--- config.mk ---
export PLATFORM = ihp-sg13g2
export DESIGN_NAME = adder_word_sequencer
export DESIGN_NICKNAME = d
export VERILOG_FILES = /design/src/rtl/adder_seq_pkg.sv /design/src/rtl/adder_nbit.sv /design/src/rtl/adder_word_sequencer.sv
export SDC_FILE = /design/constraint.sdc
export NUM_CORES = 1
export LEC_CHECK = 0
export ABC_AREA = 0
export ABC_CLOCK_PERIOD_IN_PS = 930
export BUFFER_PORTS_ARGS = -buffer_cell sg13g2_buf_4
export CAP_MARGIN = 20
export CORE_MARGIN = 24
export CORE_UTILIZATION = 34
export DETAILED_ROUTE_END_ITERATION = 8
export PLACE_DENSITY = 0.63
export SKIP_LAST_GASP = 1
export SLEW_MARGIN = 20
export SYNTH_ARGS = -nofsm -noshare
export SYNTH_HDL_FRONTEND = slang
export SYNTH_SLANG_ARGS = --single-unit
--- constraint.sdc ---
create_clock -name clk -period 0.93 [get_ports clk]
set_input_delay 0.1395 -clock clk [delete_from_list [all_inputs] [get_ports clk]]
set_output_delay 0.1395 -clock clk [all_outputs]
set_load 0.05 [all_outputs]
--- src/rtl/adder_seq_pkg.sv ---
// adder_seq_pkg: shared state encoding and default geometry for the word-serial adder
package adder_seq_pkg;
  typedef enum logic [1:0] {IDLE = 2'd0, ADD = 2'd1, DONE = 2'd2} state_t;
  localparam int DEF_NUM_BITS = 4;
  localparam int DEF_NUM_WORDS = 4;
endpackage

--- src/rtl/adder_nbit.sv ---
// adder_nbit: combinational NUM_BITS-wide ripple adder with carry in/out
module adder_nbit #(
  parameter int NUM_BITS = 4
) (
  input  logic [NUM_BITS-1:0] a,
  input  logic [NUM_BITS-1:0] b,
  input  logic                carry_in,
  output logic [NUM_BITS-1:0] sum,
  output logic                overflow
);
  assign {overflow, sum} = {1'b0, a} + {1'b0, b} + (NUM_BITS+1)'(carry_in);
endmodule

--- src/rtl/adder_word_sequencer.sv ---
// adder_word_sequencer: wide unsigned add done one word per cycle through a single adder_nbit
module adder_word_sequencer
  import adder_seq_pkg::*;
#(
  parameter int NUM_BITS = DEF_NUM_BITS,
  parameter int NUM_WORDS = DEF_NUM_WORDS
) (
  input  logic                          clk,
  input  logic                          rst,
  input  logic                          start,
  input  logic [NUM_BITS*NUM_WORDS-1:0] op_a,
  input  logic [NUM_BITS*NUM_WORDS-1:0] op_b,
  input  logic                          carry_in,
  output logic                          busy,
  output logic                          done,
  output logic [NUM_BITS*NUM_WORDS-1:0] result,
  output logic                          overflow
);
  localparam int W = NUM_BITS * NUM_WORDS;
  localparam int CW = (NUM_WORDS > 2) ? $clog2(NUM_WORDS) : 1;
  state_t state, next;
  logic [W-1:0] a_sh, b_sh, acc;
  logic c_reg;
  logic [CW-1:0] word_cnt;
  logic [NUM_BITS-1:0] sum;
  logic ov;
  logic last;
  adder_nbit #(.NUM_BITS(NUM_BITS)) u_add (
    .a(a_sh[NUM_BITS-1:0]),
    .b(b_sh[NUM_BITS-1:0]),
    .carry_in(c_reg),
    .sum(sum),
    .overflow(ov)
  );
  assign last = word_cnt == CW'(NUM_WORDS - 1);
  assign busy = state == ADD || state == DONE;
  assign done = state == DONE;
  always_comb begin
    next = IDLE;
    next = state == IDLE ? (start ? ADD : IDLE) : state == ADD ? (last ? DONE : ADD) : IDLE;
  end
  always_ff @(posedge clk) begin
    if (rst) begin
      state <= IDLE;
      a_sh <= '0;
      b_sh <= '0;
      acc <= '0;
      c_reg <= 1'b0;
      word_cnt <= '0;
      result <= '0;
      overflow <= 1'b0;
    end else begin
      state <= next;
      if (state == IDLE && start) begin
        a_sh <= op_a;
        b_sh <= op_b;
        c_reg <= carry_in;
        word_cnt <= '0;
        acc <= '0;
      end else if (state == ADD) begin
        // sum words enter at the top so the LS word ends up at the bottom after NUM_WORDS shifts
        a_sh <= a_sh >> NUM_BITS;
        b_sh <= b_sh >> NUM_BITS;
        acc <= {sum, acc[W-1:NUM_BITS]};
        c_reg <= ov;
        word_cnt <= word_cnt + 1'b1;
        if (last) begin
          result <= {sum, acc[W-1:NUM_BITS]};
          overflow <= ov;
        end
      end
    end
  end
endmodule

==> impl_metrics.env, run 1 <==
export IMPL_pwr_density_cell_mw_per_mm2=821
export IMPL_timing_critical_path_max_delay_family="buffers and inverters"
export IMPL_max_cap_violations=0
export IMPL_ctsHtreeMaxLevel=4
export IMPL_power_ir_vdd_worst_uv=30100
export IMPL_min_period_ns=1.04
export IMPL_ys_seq_elements=66
export IMPL_setup_viol=63
export IMPL_max_clock_skew_ns=0.00590
export IMPL_antenna_cells=0
export IMPL_area_growth_pct=49.4
export IMPL_firstDrtPassIters=4
export IMPL_final_period_utilization_pct=112
export IMPL_tightestPinTransition_ns=0.193
export IMPL_placed_cell_area_mm2=0.00713
export IMPL_synthCells=331
export IMPL_final_hold_viol_count=0
export IMPL_critPathMaxFanout=4
export IMPL_violations="max-fanout violations, negative setup slack"
export IMPL_synth_cell_type_count=31
export IMPL_synth_compound_gate_area_share_pct=17.5
export IMPL_worst_ep_arrival_time_ns=1.24
export IMPL_postSynth_topFlopCell="dfrbpq_1"
export IMPL_groute_usage_overall_pct=5.39
export IMPL_netlist_top_cells_area="dfrbpq_1, nand2_1, a21oi_1"
export IMPL_layout_cells_most_common="nand2_1"
export IMPL_synth_largest_type_area_fraction_pct=57.5
export IMPL_ys_seq_area_share_pct=57.5
export IMPL_startpoint_type="flip-flop"
export IMPL_drt_iter0_markers=195
export IMPL_dominant_combinational_cell_family_by_area_after_synthesis="simple AND/OR/NAND/NOR gates"
export IMPL_root_buffer="buf_4"
export IMPL_die_x_um=177
export IMPL_gpl_final_weighted_congestion=0.519
export IMPL_setup_worst_path_end_class="flip-flop"
export IMPL_max_clock_path_buffers=2
export IMPL_mappedNetlistArea_mm2=0.00563
export IMPL_tap_cells=0
export IMPL_slew_headroom_pct=92.3
export IMPL_core_area_mm2=0.0160
export IMPL_drt_vias_per_instance=5.16
export IMPL_rsz0062_at_grt="true"
export IMPL_post_dp_hpwl_mm=9.04
export IMPL_routed_via_count=2785
export IMPL_tritoncts_clock_tree="built"
export IMPL_maxClockFrequency_mhz=963
export IMPL_die_area_mm2=0.0312
export IMPL_reg_top3="a_sh (16), b_sh (16), result (16)"
export IMPL_setup_ws_ns=-0.108
export IMPL_postLayoutCellArea_mm2=0.00841
export IMPL_globalRoute_busiestLayer="Metal2"
export IMPL_starting_density_pct=35.1
export IMPL_final_max_slew_violation_count=0
export IMPL_finalNetCount=564
export IMPL_holdCritPathClass="in -> reg"
export IMPL_rows=33
export IMPL_power_leakage_nw=534
export IMPL_groute_layer_metal2_usage_pct=13.2
export IMPL_tritoncts_num_sinks=66
export IMPL_drive_above_1_share_pct=25.6
export IMPL_synthesized_area_fraction_occupied_by_and_or_nand_nor_cells_pct=18.2
export IMPL_path_class="reg -> reg"
export IMPL_wl_mm=11.9
export IMPL_clk_insertion_delay_late_ns=0.34
export IMPL_mean_area_per_synthesized_cell_um2=17.0
export IMPL_timing_setup_tns_ns=-2.87
export IMPL_max_stage_delay_ns=0.19
export IMPL_yosys_area_share_xor_xnor_pct=2.58
export IMPL_worst_ep_required_time_ns=1.13
export IMPL_drt_wirelength_per_cell_um=22.1
export IMPL_largest_net_degree_at_the_start_of_global_routing=17
export IMPL_layout_filler_cells=929
export IMPL_global_route_overflow_total=0
export IMPL_commonest_non_fill_non_tap_cells_in_the_layout="nand2_1, tiehi, dfrbpq_1, a21oi_1, buf_4"
export IMPL_number_of_antenna_violations_at_the_first_check_in_global_routing=0
export IMPL_route_detailed_drc=0
export IMPL_crit_chain="nand2b_2 > buf_4 > buf_8 > buf_2 > buf_2 > and2_1 > a22oi_1 > nand3_1"
export IMPL_path_common_cell="buf_2"
export IMPL_synth_largest_area_cell="dfrbpq_1"
export IMPL_groute_layer_metal4_usage_pct=0
export IMPL_path_buf_inv=4
export IMPL_vias_in_the_first_global_route=2964
export IMPL_die_height_um=177
export IMPL_grt_pass1_wl_mm=18.9
export IMPL_num_io_pins=55
export IMPL_finish_cell_count_without_fillers=540
export IMPL_yosys_mux_area_fraction_pct=0
export IMPL_antenna_violating_nets_post_route=0
export IMPL_placement_io_buffers=54
export IMPL_cts_reportedPaths_clkPinSlew_ns=0.03
export IMPL_final_core_util_pct=52.4
export IMPL_yosys_warnings=1
export IMPL_grtUsagemetal3_pct=8.84
export IMPL_status="finished, violations left"
export IMPL_tritoncts_buffers=17
export IMPL_drv_fanout=1
export IMPL_dpl_cell_count=475
export IMPL_slowest_stage="dfrbpq_2"
cell usage after synthesis, types with 3 or more instances:
| master | number |
|---|---|
| dfrbpq_1 | 66 |
| buf_1 | 12 |
| nor2_1 | 10 |
| and2_1 | 3 |
| a21oi_1 | 60 |
| xor2_1 | 3 |
| o21ai_1 | 6 |
| buf_2 | 7 |
| a22oi_1 | 29 |
| nand3_1 | 11 |
| nand2_1 | 88 |
| nor2b_1 | 3 |
| or2_1 | 3 |
| xnor2_1 | 7 |
per-stage QoR:
| stage | total power [W] | setup slack (ns) | hold slack [ns] |
|---|---|---|---|
| floorplan | 0.00432 | 0.00111 | 0.245 |
| global placement | 0.00456 | 0.0159 | 0.286 |
| detailed placement | 0.00456 | -0.0373 | 0.289 |
| CTS | 0.00690 | -0.107 | 0.00172 |
| global route | 0.00716 | -0.159 | 0.00697 |
| finish | 0.00690 | -0.108 | 0.0127 |
routing by layer:
layer / up-vias / wire length [um]
Metal1: 1536 / -
Metal2: 1217 / 6490
Metal3: 32 / 5300
Metal4: 0 / 136
Metal5: - / 0
final cells by class:
class	count	area, um2	area share (%)
timing repair buffer	136	1990	23.7
clock buffer	17	392	4.66
tie	66	479	5.70
multi-input combinational	239	2210	26.3
inverter	2	10.9	0.130
clock inverter	14	76.2	0.907
sequential	66	3240	38.5
path summary, 6_finish.rpt:
| check | from | endpoint | slack (ns) | cells past startpoint |
|---|---|---|---|---|
| setup / recovery | state[1]$_SDFF_PP0_ | acc[15]$_SDFFE_PP0P_ | -0.11 | 8 |
| hold / removal | op_a[4] | a_sh[4]$_SDFFE_PP0P_ | 0.01 | 3 |
| setup reg to reg | state[1]$_SDFF_PP0_ | acc[15]$_SDFFE_PP0P_ | -0.11 | 8 |
| hold reg to reg | acc[6]$_SDFFE_PP0P_ | result[2]$_SDFFE_PP0P_ | 0.30 | 2 |
power by group:
group	switching (W)	internal, W
Clock	0.000830	0.00134
Sequential	0.0000540	0.00398
Combinational	0.000316	0.000383
repair_timing:
action                     in CTS  in global routing
cloned                          0                  0
gates resized for setup        45                 18
hold buffers                    9                  3
hold endpoints to repair        9                  3
pin swaps                      16                  7
setup endpoints to repair      51                 68
setup buffers                  20                  2
logic make-up after synthesis:
kind of cell	after synthesis
xor gates and xnor gates	10
DFF	66
and+or+nand+nor	129
buffers and inverters	25
other	1
AOI/OAI and AO/OA	100
worst min-delay path, stage by stage:
cell     delay [ns]
buf_4          0.06
a22oi_1        0.06
a21oi_1        0.06
No activity file was read; power rests on OpenSTA's default activity.
==> run 2: changes to the inputs <==
--- a/config.mk
+++ b/config.mk
@@ -12,7 +12,9 @@
 export CORE_MARGIN = 24
 export CORE_UTILIZATION = 34
 export DETAILED_ROUTE_END_ITERATION = 8
+export MAX_ROUTING_LAYER = Metal4
 export PLACE_DENSITY = 0.63
+export RECOVER_POWER = 100
 export SKIP_LAST_GASP = 1
 export SLEW_MARGIN = 20
 export SYNTH_ARGS = -nofsm -noshare
==> impl_metrics.env, run 2 (synthesis results as in run 1) <==
export IMPL_startpoint_type="flip-flop"
export IMPL_route_detailed_drc=0
export IMPL_path_class="reg -> reg"
export IMPL_setup_viol=64
export IMPL_clk_insertion_delay_late_ns=0.34
export IMPL_wl_mm=12.0
export IMPL_vias_in_the_first_global_route=2991
export IMPL_layout_cells_most_common="nand2_1"
export IMPL_placed_cell_area_mm2=0.00713
export IMPL_drive_above_1_share_pct=25.6
export IMPL_worst_ep_arrival_time_ns=1.25
export IMPL_tritoncts_buffers=17
export IMPL_power_total_w=0.00690
export IMPL_maxClockFrequency_mhz=957
export IMPL_setup_ws_ns=-0.115
export IMPL_ctsHtreeMaxLevel=4
export IMPL_global_route_overflow_total=0
export IMPL_core_area_mm2=0.0160
export IMPL_routed_via_count=2809
export IMPL_tritoncts_num_sinks=66
export IMPL_min_period_ns=1.05
export IMPL_grt_pass1_wl_mm=19.0
export IMPL_tightestPinTransition_ns=0.204
export IMPL_rsz0062_at_grt="true"
export IMPL_firstDrtPassIters=4
export IMPL_root_buffer="buf_4"
export IMPL_violations="max-fanout violations, negative setup slack"
export IMPL_pwr_density_cell_mw_per_mm2=830
export IMPL_drt_vias_per_instance=5.20
export IMPL_num_io_pins=55
export IMPL_die_x_um=177
export IMPL_final_max_slew_violation_count=0
export IMPL_status="finished, violations left"
export IMPL_gpl_final_weighted_congestion=0.643
export IMPL_setup_worst_path_end_class="flip-flop"
export IMPL_setup_slack_of_the_most_critical_reg_to_reg_path_ns=-0.12
export IMPL_post_dp_hpwl_mm=9.04
export IMPL_finalNetCount=564
export IMPL_die_area_mm2=0.0312
export IMPL_die_height_um=177
export IMPL_slew_headroom_pct=91.9
export IMPL_commonest_non_fill_non_tap_cells_in_the_layout="nand2_1, tiehi, dfrbpq_1, a21oi_1"
export IMPL_postLayoutCellArea_mm2=0.00831
export IMPL_antenna_violating_nets_post_route=0
export IMPL_groute_usage_overall_pct=7.49
export IMPL_max_clock_path_buffers=2
export IMPL_area_growth_pct=47.7
export IMPL_drt_iter0_markers=166
export IMPL_drt_wirelength_per_cell_um=22.2
export IMPL_max_cap_violations=0
export IMPL_final_hold_viol_count=0
export IMPL_starting_density_pct=35.1
export IMPL_critPathMaxFanout=4
export IMPL_drv_fanout=1
export IMPL_cts_reportedPaths_clkPinSlew_ns=0.03
export IMPL_largest_net_degree_at_the_start_of_global_routing=17
export IMPL_max_clock_skew_ns=0.00565
export IMPL_antenna_cells=0
export IMPL_final_period_utilization_pct=112
export IMPL_power_ir_vdd_worst_uv=29800
export IMPL_number_of_antenna_violations_at_the_first_check_in_global_routing=0
export IMPL_power_leakage_nw=533
export IMPL_tritoncts_clock_tree="built"
export IMPL_tap_cells=0
export IMPL_holdCritPathClass="in -> reg"
export IMPL_worst_ep_required_time_ns=1.13
export IMPL_rows=33
export IMPL_reg_top3="a_sh (16), b_sh (16), result (16)"
export IMPL_placement_io_buffers=54
-- run 2: layout make-up --
class	instances	area, um2
multi-input combinational	239	2210
clock inverter	14	76.2
timing repair buffer	136	1900
clock buffer	17	392
inverter	2	10.9
fill	950	7730
sequential	66	3240
tie	66	479
-- run 2: worst max-delay path: stages (launching register included) --
cell and delay (ns):
dfrbpq_2 0.19, nand2b_2 0.12, buf_4 0.09, buf_8 0.07, buf_2 0.08, buf_2 0.08
and2_1 0.09, a22oi_1 0.10, nand3_1 0.11
-- run 2: power breakdown --
part           switching, W  total [W]  internal (W)
combinational      0.000315   0.000699      0.000383
sequential        0.0000540    0.00403       0.00398
clock              0.000833    0.00217       0.00134
-- run 2: worst paths after layout --
kind,from,end,cells after the start
setup / recovery,state[1]$_SDFF_PP0_,acc[15]$_SDFFE_PP0P_,8
hold / removal,op_a[4],a_sh[4]$_SDFFE_PP0P_,3
setup reg to reg,state[1]$_SDFF_PP0_,acc[15]$_SDFFE_PP0P_,8
hold reg to reg,acc[6]$_SDFFE_PP0P_,result[2]$_SDFFE_PP0P_,2
-- run 2: metrics by stage --
step / utilization (%) / setup TNS (ns) / setup slack, ns / std cells / hold slack [ns]
after floorplan: - / 0 / 0.00111 / 396 / 0.245
after global placement: 44.4 / 0 / 0.0159 / 475 / 0.286
after detailed placement: 44.4 / -0.455 / -0.0373 / 475 / 0.289
after CTS: 51.4 / -1.93 / -0.107 / 535 / 0.00172
after global routing: 51.8 / -6.61 / -0.159 / 540 / 0.00709
final: 51.8 / -2.80 / -0.115 / 540 / 0.0115
-- run 2: layer usage --
| metal | up-vias | track usage, % | routed length, um |
|---|---|---|---|
| Metal5 | - | - | 0 |
| Metal4 | 0 | 0 | 118 |
| Metal3 | 34 | 8.84 | 5340 |
| Metal2 | 1239 | 13.2 | 6510 |
| Metal1 | 1536 | - | - |
-- run 2: timing repair --
action | 4_1_cts | 5_1_grt
pin swaps | 16 | 7
setup buffers | 20 | 2
hold endpoints to repair | 9 | 3
hold buffers | 9 | 3
endpoints found under the setup margin | 51 | 68
resized for setup | 45 | 18
==> run 3: changes to the inputs <==
--- a/config.mk
+++ b/config.mk
@@ -13,7 +13,7 @@
 export CORE_UTILIZATION = 34
 export DETAILED_ROUTE_END_ITERATION = 8
 export MAX_ROUTING_LAYER = Metal4
-export PLACE_DENSITY = 0.63
+export PLACE_DENSITY_LB_ADDON = 0.05
 export RECOVER_POWER = 100
 export SKIP_LAST_GASP = 1
 export SLEW_MARGIN = 20
==> impl_metrics.env, run 3 (synthesis results as in run 1) <==
export IMPL_status="finished, violations left"
export IMPL_area_growth_pct=47.0
export IMPL_cts_reportedPaths_clkPinSlew_ns=0.03
export IMPL_ctsHtreeMaxLevel=4
export IMPL_antenna_cells=0
export IMPL_metal3WireLength_mm=5.49
export IMPL_rows=33
export IMPL_routedLengthmetal2_mm=6.27
export IMPL_reg_top3="a_sh (16), b_sh (16), result (16)"
export IMPL_min_period_ns=1.06
export IMPL_reg2reg_depth=6
export IMPL_startpoint_type="flip-flop"
export IMPL_r2r_start="state[1]$_SDFF_PP0_"
export IMPL_max_cap_violations=0
export IMPL_num_io_pins=55
export IMPL_number_of_antenna_violations_at_the_first_check_in_global_routing=0
export IMPL_timing_hold_worst_path_depth=3
export IMPL_max_clock_skew_ns=0.00337
export IMPL_placement_io_buffers=54
export IMPL_tritoncts_clock_tree="built"
export IMPL_slew_headroom_pct=92.7
export IMPL_power_leakage_nw=537
export IMPL_post_place_ws_ns=-0.0433
export IMPL_antenna_violating_nets_post_route=0
export IMPL_largest_net_degree_at_the_start_of_global_routing=17
export IMPL_final_max_slew_violation_count=0
export IMPL_seq_power_share_pct=58.5
export IMPL_root_buffer="buf_4"
export IMPL_drv_fanout=1
export IMPL_firstDrtPassIters=4
export IMPL_wl_mm=11.8
export IMPL_die_height_um=177
export IMPL_tap_cells=0
export IMPL_drt_iter0_markers=66
export IMPL_grt_pass1_wl_mm=18.5
export IMPL_rsz0062_at_grt="true"
export IMPL_die_area_mm2=0.0312
export IMPL_pwr_density_cell_mw_per_mm2=833
export IMPL_groute_usage_overall_pct=7.33
export IMPL_worst_setup_path_startpoint="state[1]$_SDFF_PP0_"
export IMPL_worstHoldStart="op_b[5]"
export IMPL_commonest_non_fill_non_tap_cells_in_the_layout="nand2_1, tiehi, dfrbpq_1, a21oi_1, buf_8"
export IMPL_drive_above_1_share_pct=25.0
export IMPL_final_hold_viol_count=0
export IMPL_top_layer="Metal4"
export IMPL_setup_viol=40
export IMPL_tritoncts_num_sinks=66
export IMPL_layout_filler_cells=945
export IMPL_core_area_mm2=0.0160
export IMPL_critPathMaxFanout=3
export IMPL_share_clk_of_total_power_pct=32.0
export IMPL_finish_cell_count_without_fillers=535
export IMPL_gpl_final_weighted_congestion=0.606
export IMPL_final_seq_area_mm2=0.00324
export IMPL_path_class="reg -> out"
export IMPL_dpl_cell_count=480
export IMPL_p_switching_w=0.00122
export IMPL_vias_in_the_first_global_route=2957
export IMPL_maxClockFrequency_mhz=940
export IMPL_setup_worst_path_end_class="output port"
export IMPL_power_ir_vdd_worst_uv=36300
export IMPL_tightestPinTransition_ns=0.184
export IMPL_finalNetCount=559
export IMPL_final_period_utilization_pct=114
export IMPL_routed_via_count=2682
export IMPL_worst_ep_required_time_ns=0.79
export IMPL_drt_vias_per_instance=5.01
export IMPL_clk_insertion_delay_late_ns=0.33
export IMPL_route_detailed_drc=0
export IMPL_tritoncts_buffers=17
export IMPL_holdCritPathClass="in -> reg"
export IMPL_post_dp_hpwl_mm=8.94
export IMPL_die_x_um=177
export IMPL_route_metal4_wl_um=63
export IMPL_layout_cells_most_common="nand2_1"
export IMPL_sw_frac_of_total_pct=17.7
export IMPL_drt_wirelength_per_cell_um=22.1
export IMPL_area_of_combinational_cells_with_multiple_inputs_mm2=0.00223
export IMPL_global_route_overflow_total=0
export IMPL_worst_ep_arrival_time_ns=0.92
export IMPL_power_internal_w=0.00567
export IMPL_p_comb_share_pct=9.6
export IMPL_setup_ws_ns=-0.134
export IMPL_violations="max-fanout violations, negative setup slack"
export IMPL_starting_density_pct=35.1
export IMPL_max_clock_path_buffers=2
run 3: path summary, 6_finish.rpt:
path,to,slack (ns)
worst max-delay path,busy,-0.13
worst min-delay path,b_sh[5]$_SDFFE_PP0P_,0.02
worst max register to register,a_sh[15]$_SDFFE_PP0P_,-0.06
worst min register to register,result[9]$_SDFFE_PP0P_,0.30
run 3: critical path, cell delays in order, from the launching register on:
cell and delay, ns:
dfrbpq_2 0.19, nand2b_2 0.12, buf_8 0.09, buf_16 0.07
nand2b_1 0.05, buf_8 0.09
run 3: final cells by class:
| cell class | count | share of cell area, % |
|---|---|---|
| Multi-Input combinational cell | 239 | 27.0 |
| Clock buffer | 17 | 4.74 |
| Inverter | 2 | 0.132 |
| Clock inverter | 14 | 0.921 |
| Tie cell | 66 | 5.79 |
| Timing Repair Buffer | 131 | 22.2 |
| Sequential cell | 66 | 39.2 |
run 3: through the flow:
stage               total power (W)  hold slack [ns]  utilization, %  area [um2]  setup TNS, ns
finish                      0.00689           0.0213            51.5        8270          -1.05
global route                0.00717          0.00294            51.5        8270          -4.10
CTS                         0.00692          0.00118            50.6        8130          -1.58
detailed placement          0.00458            0.290            44.9        7200         -0.467
global placement            0.00458            0.288            44.9        7200        -0.0616
floorplan                   0.00432            0.245               -        6110              0
run 3: power groups by stage:
stage | Clock, W | Sequential, W | Combinational, W
final | 0.00220 | 0.00403 | 0.000660
after global routing | 0.00242 | 0.00403 | 0.000722
after CTS | 0.00227 | 0.00403 | 0.000622
after detailed placement | 0 | 0.00406 | 0.000517
after global placement | 0 | 0.00406 | 0.000516
after floorplan | 0 | 0.00405 | 0.000274
run 3: routing by layer:
layer   global-route usage (%)  vias to the layer above
Metal1                       -                     1522
Metal2                    12.1                     1144
Metal3                    9.32                       16
Metal4                       0                        0
Metal5                       -                        -
run 3: what timing repair did:
item,in CTS,in global routing
setup endpoints to repair,48,67
setup buffers,8,3
gates resized for setup,33,21
pin swaps,11,10
hold buffers,9,4
cloned,0,0
hold endpoints to repair,10,4
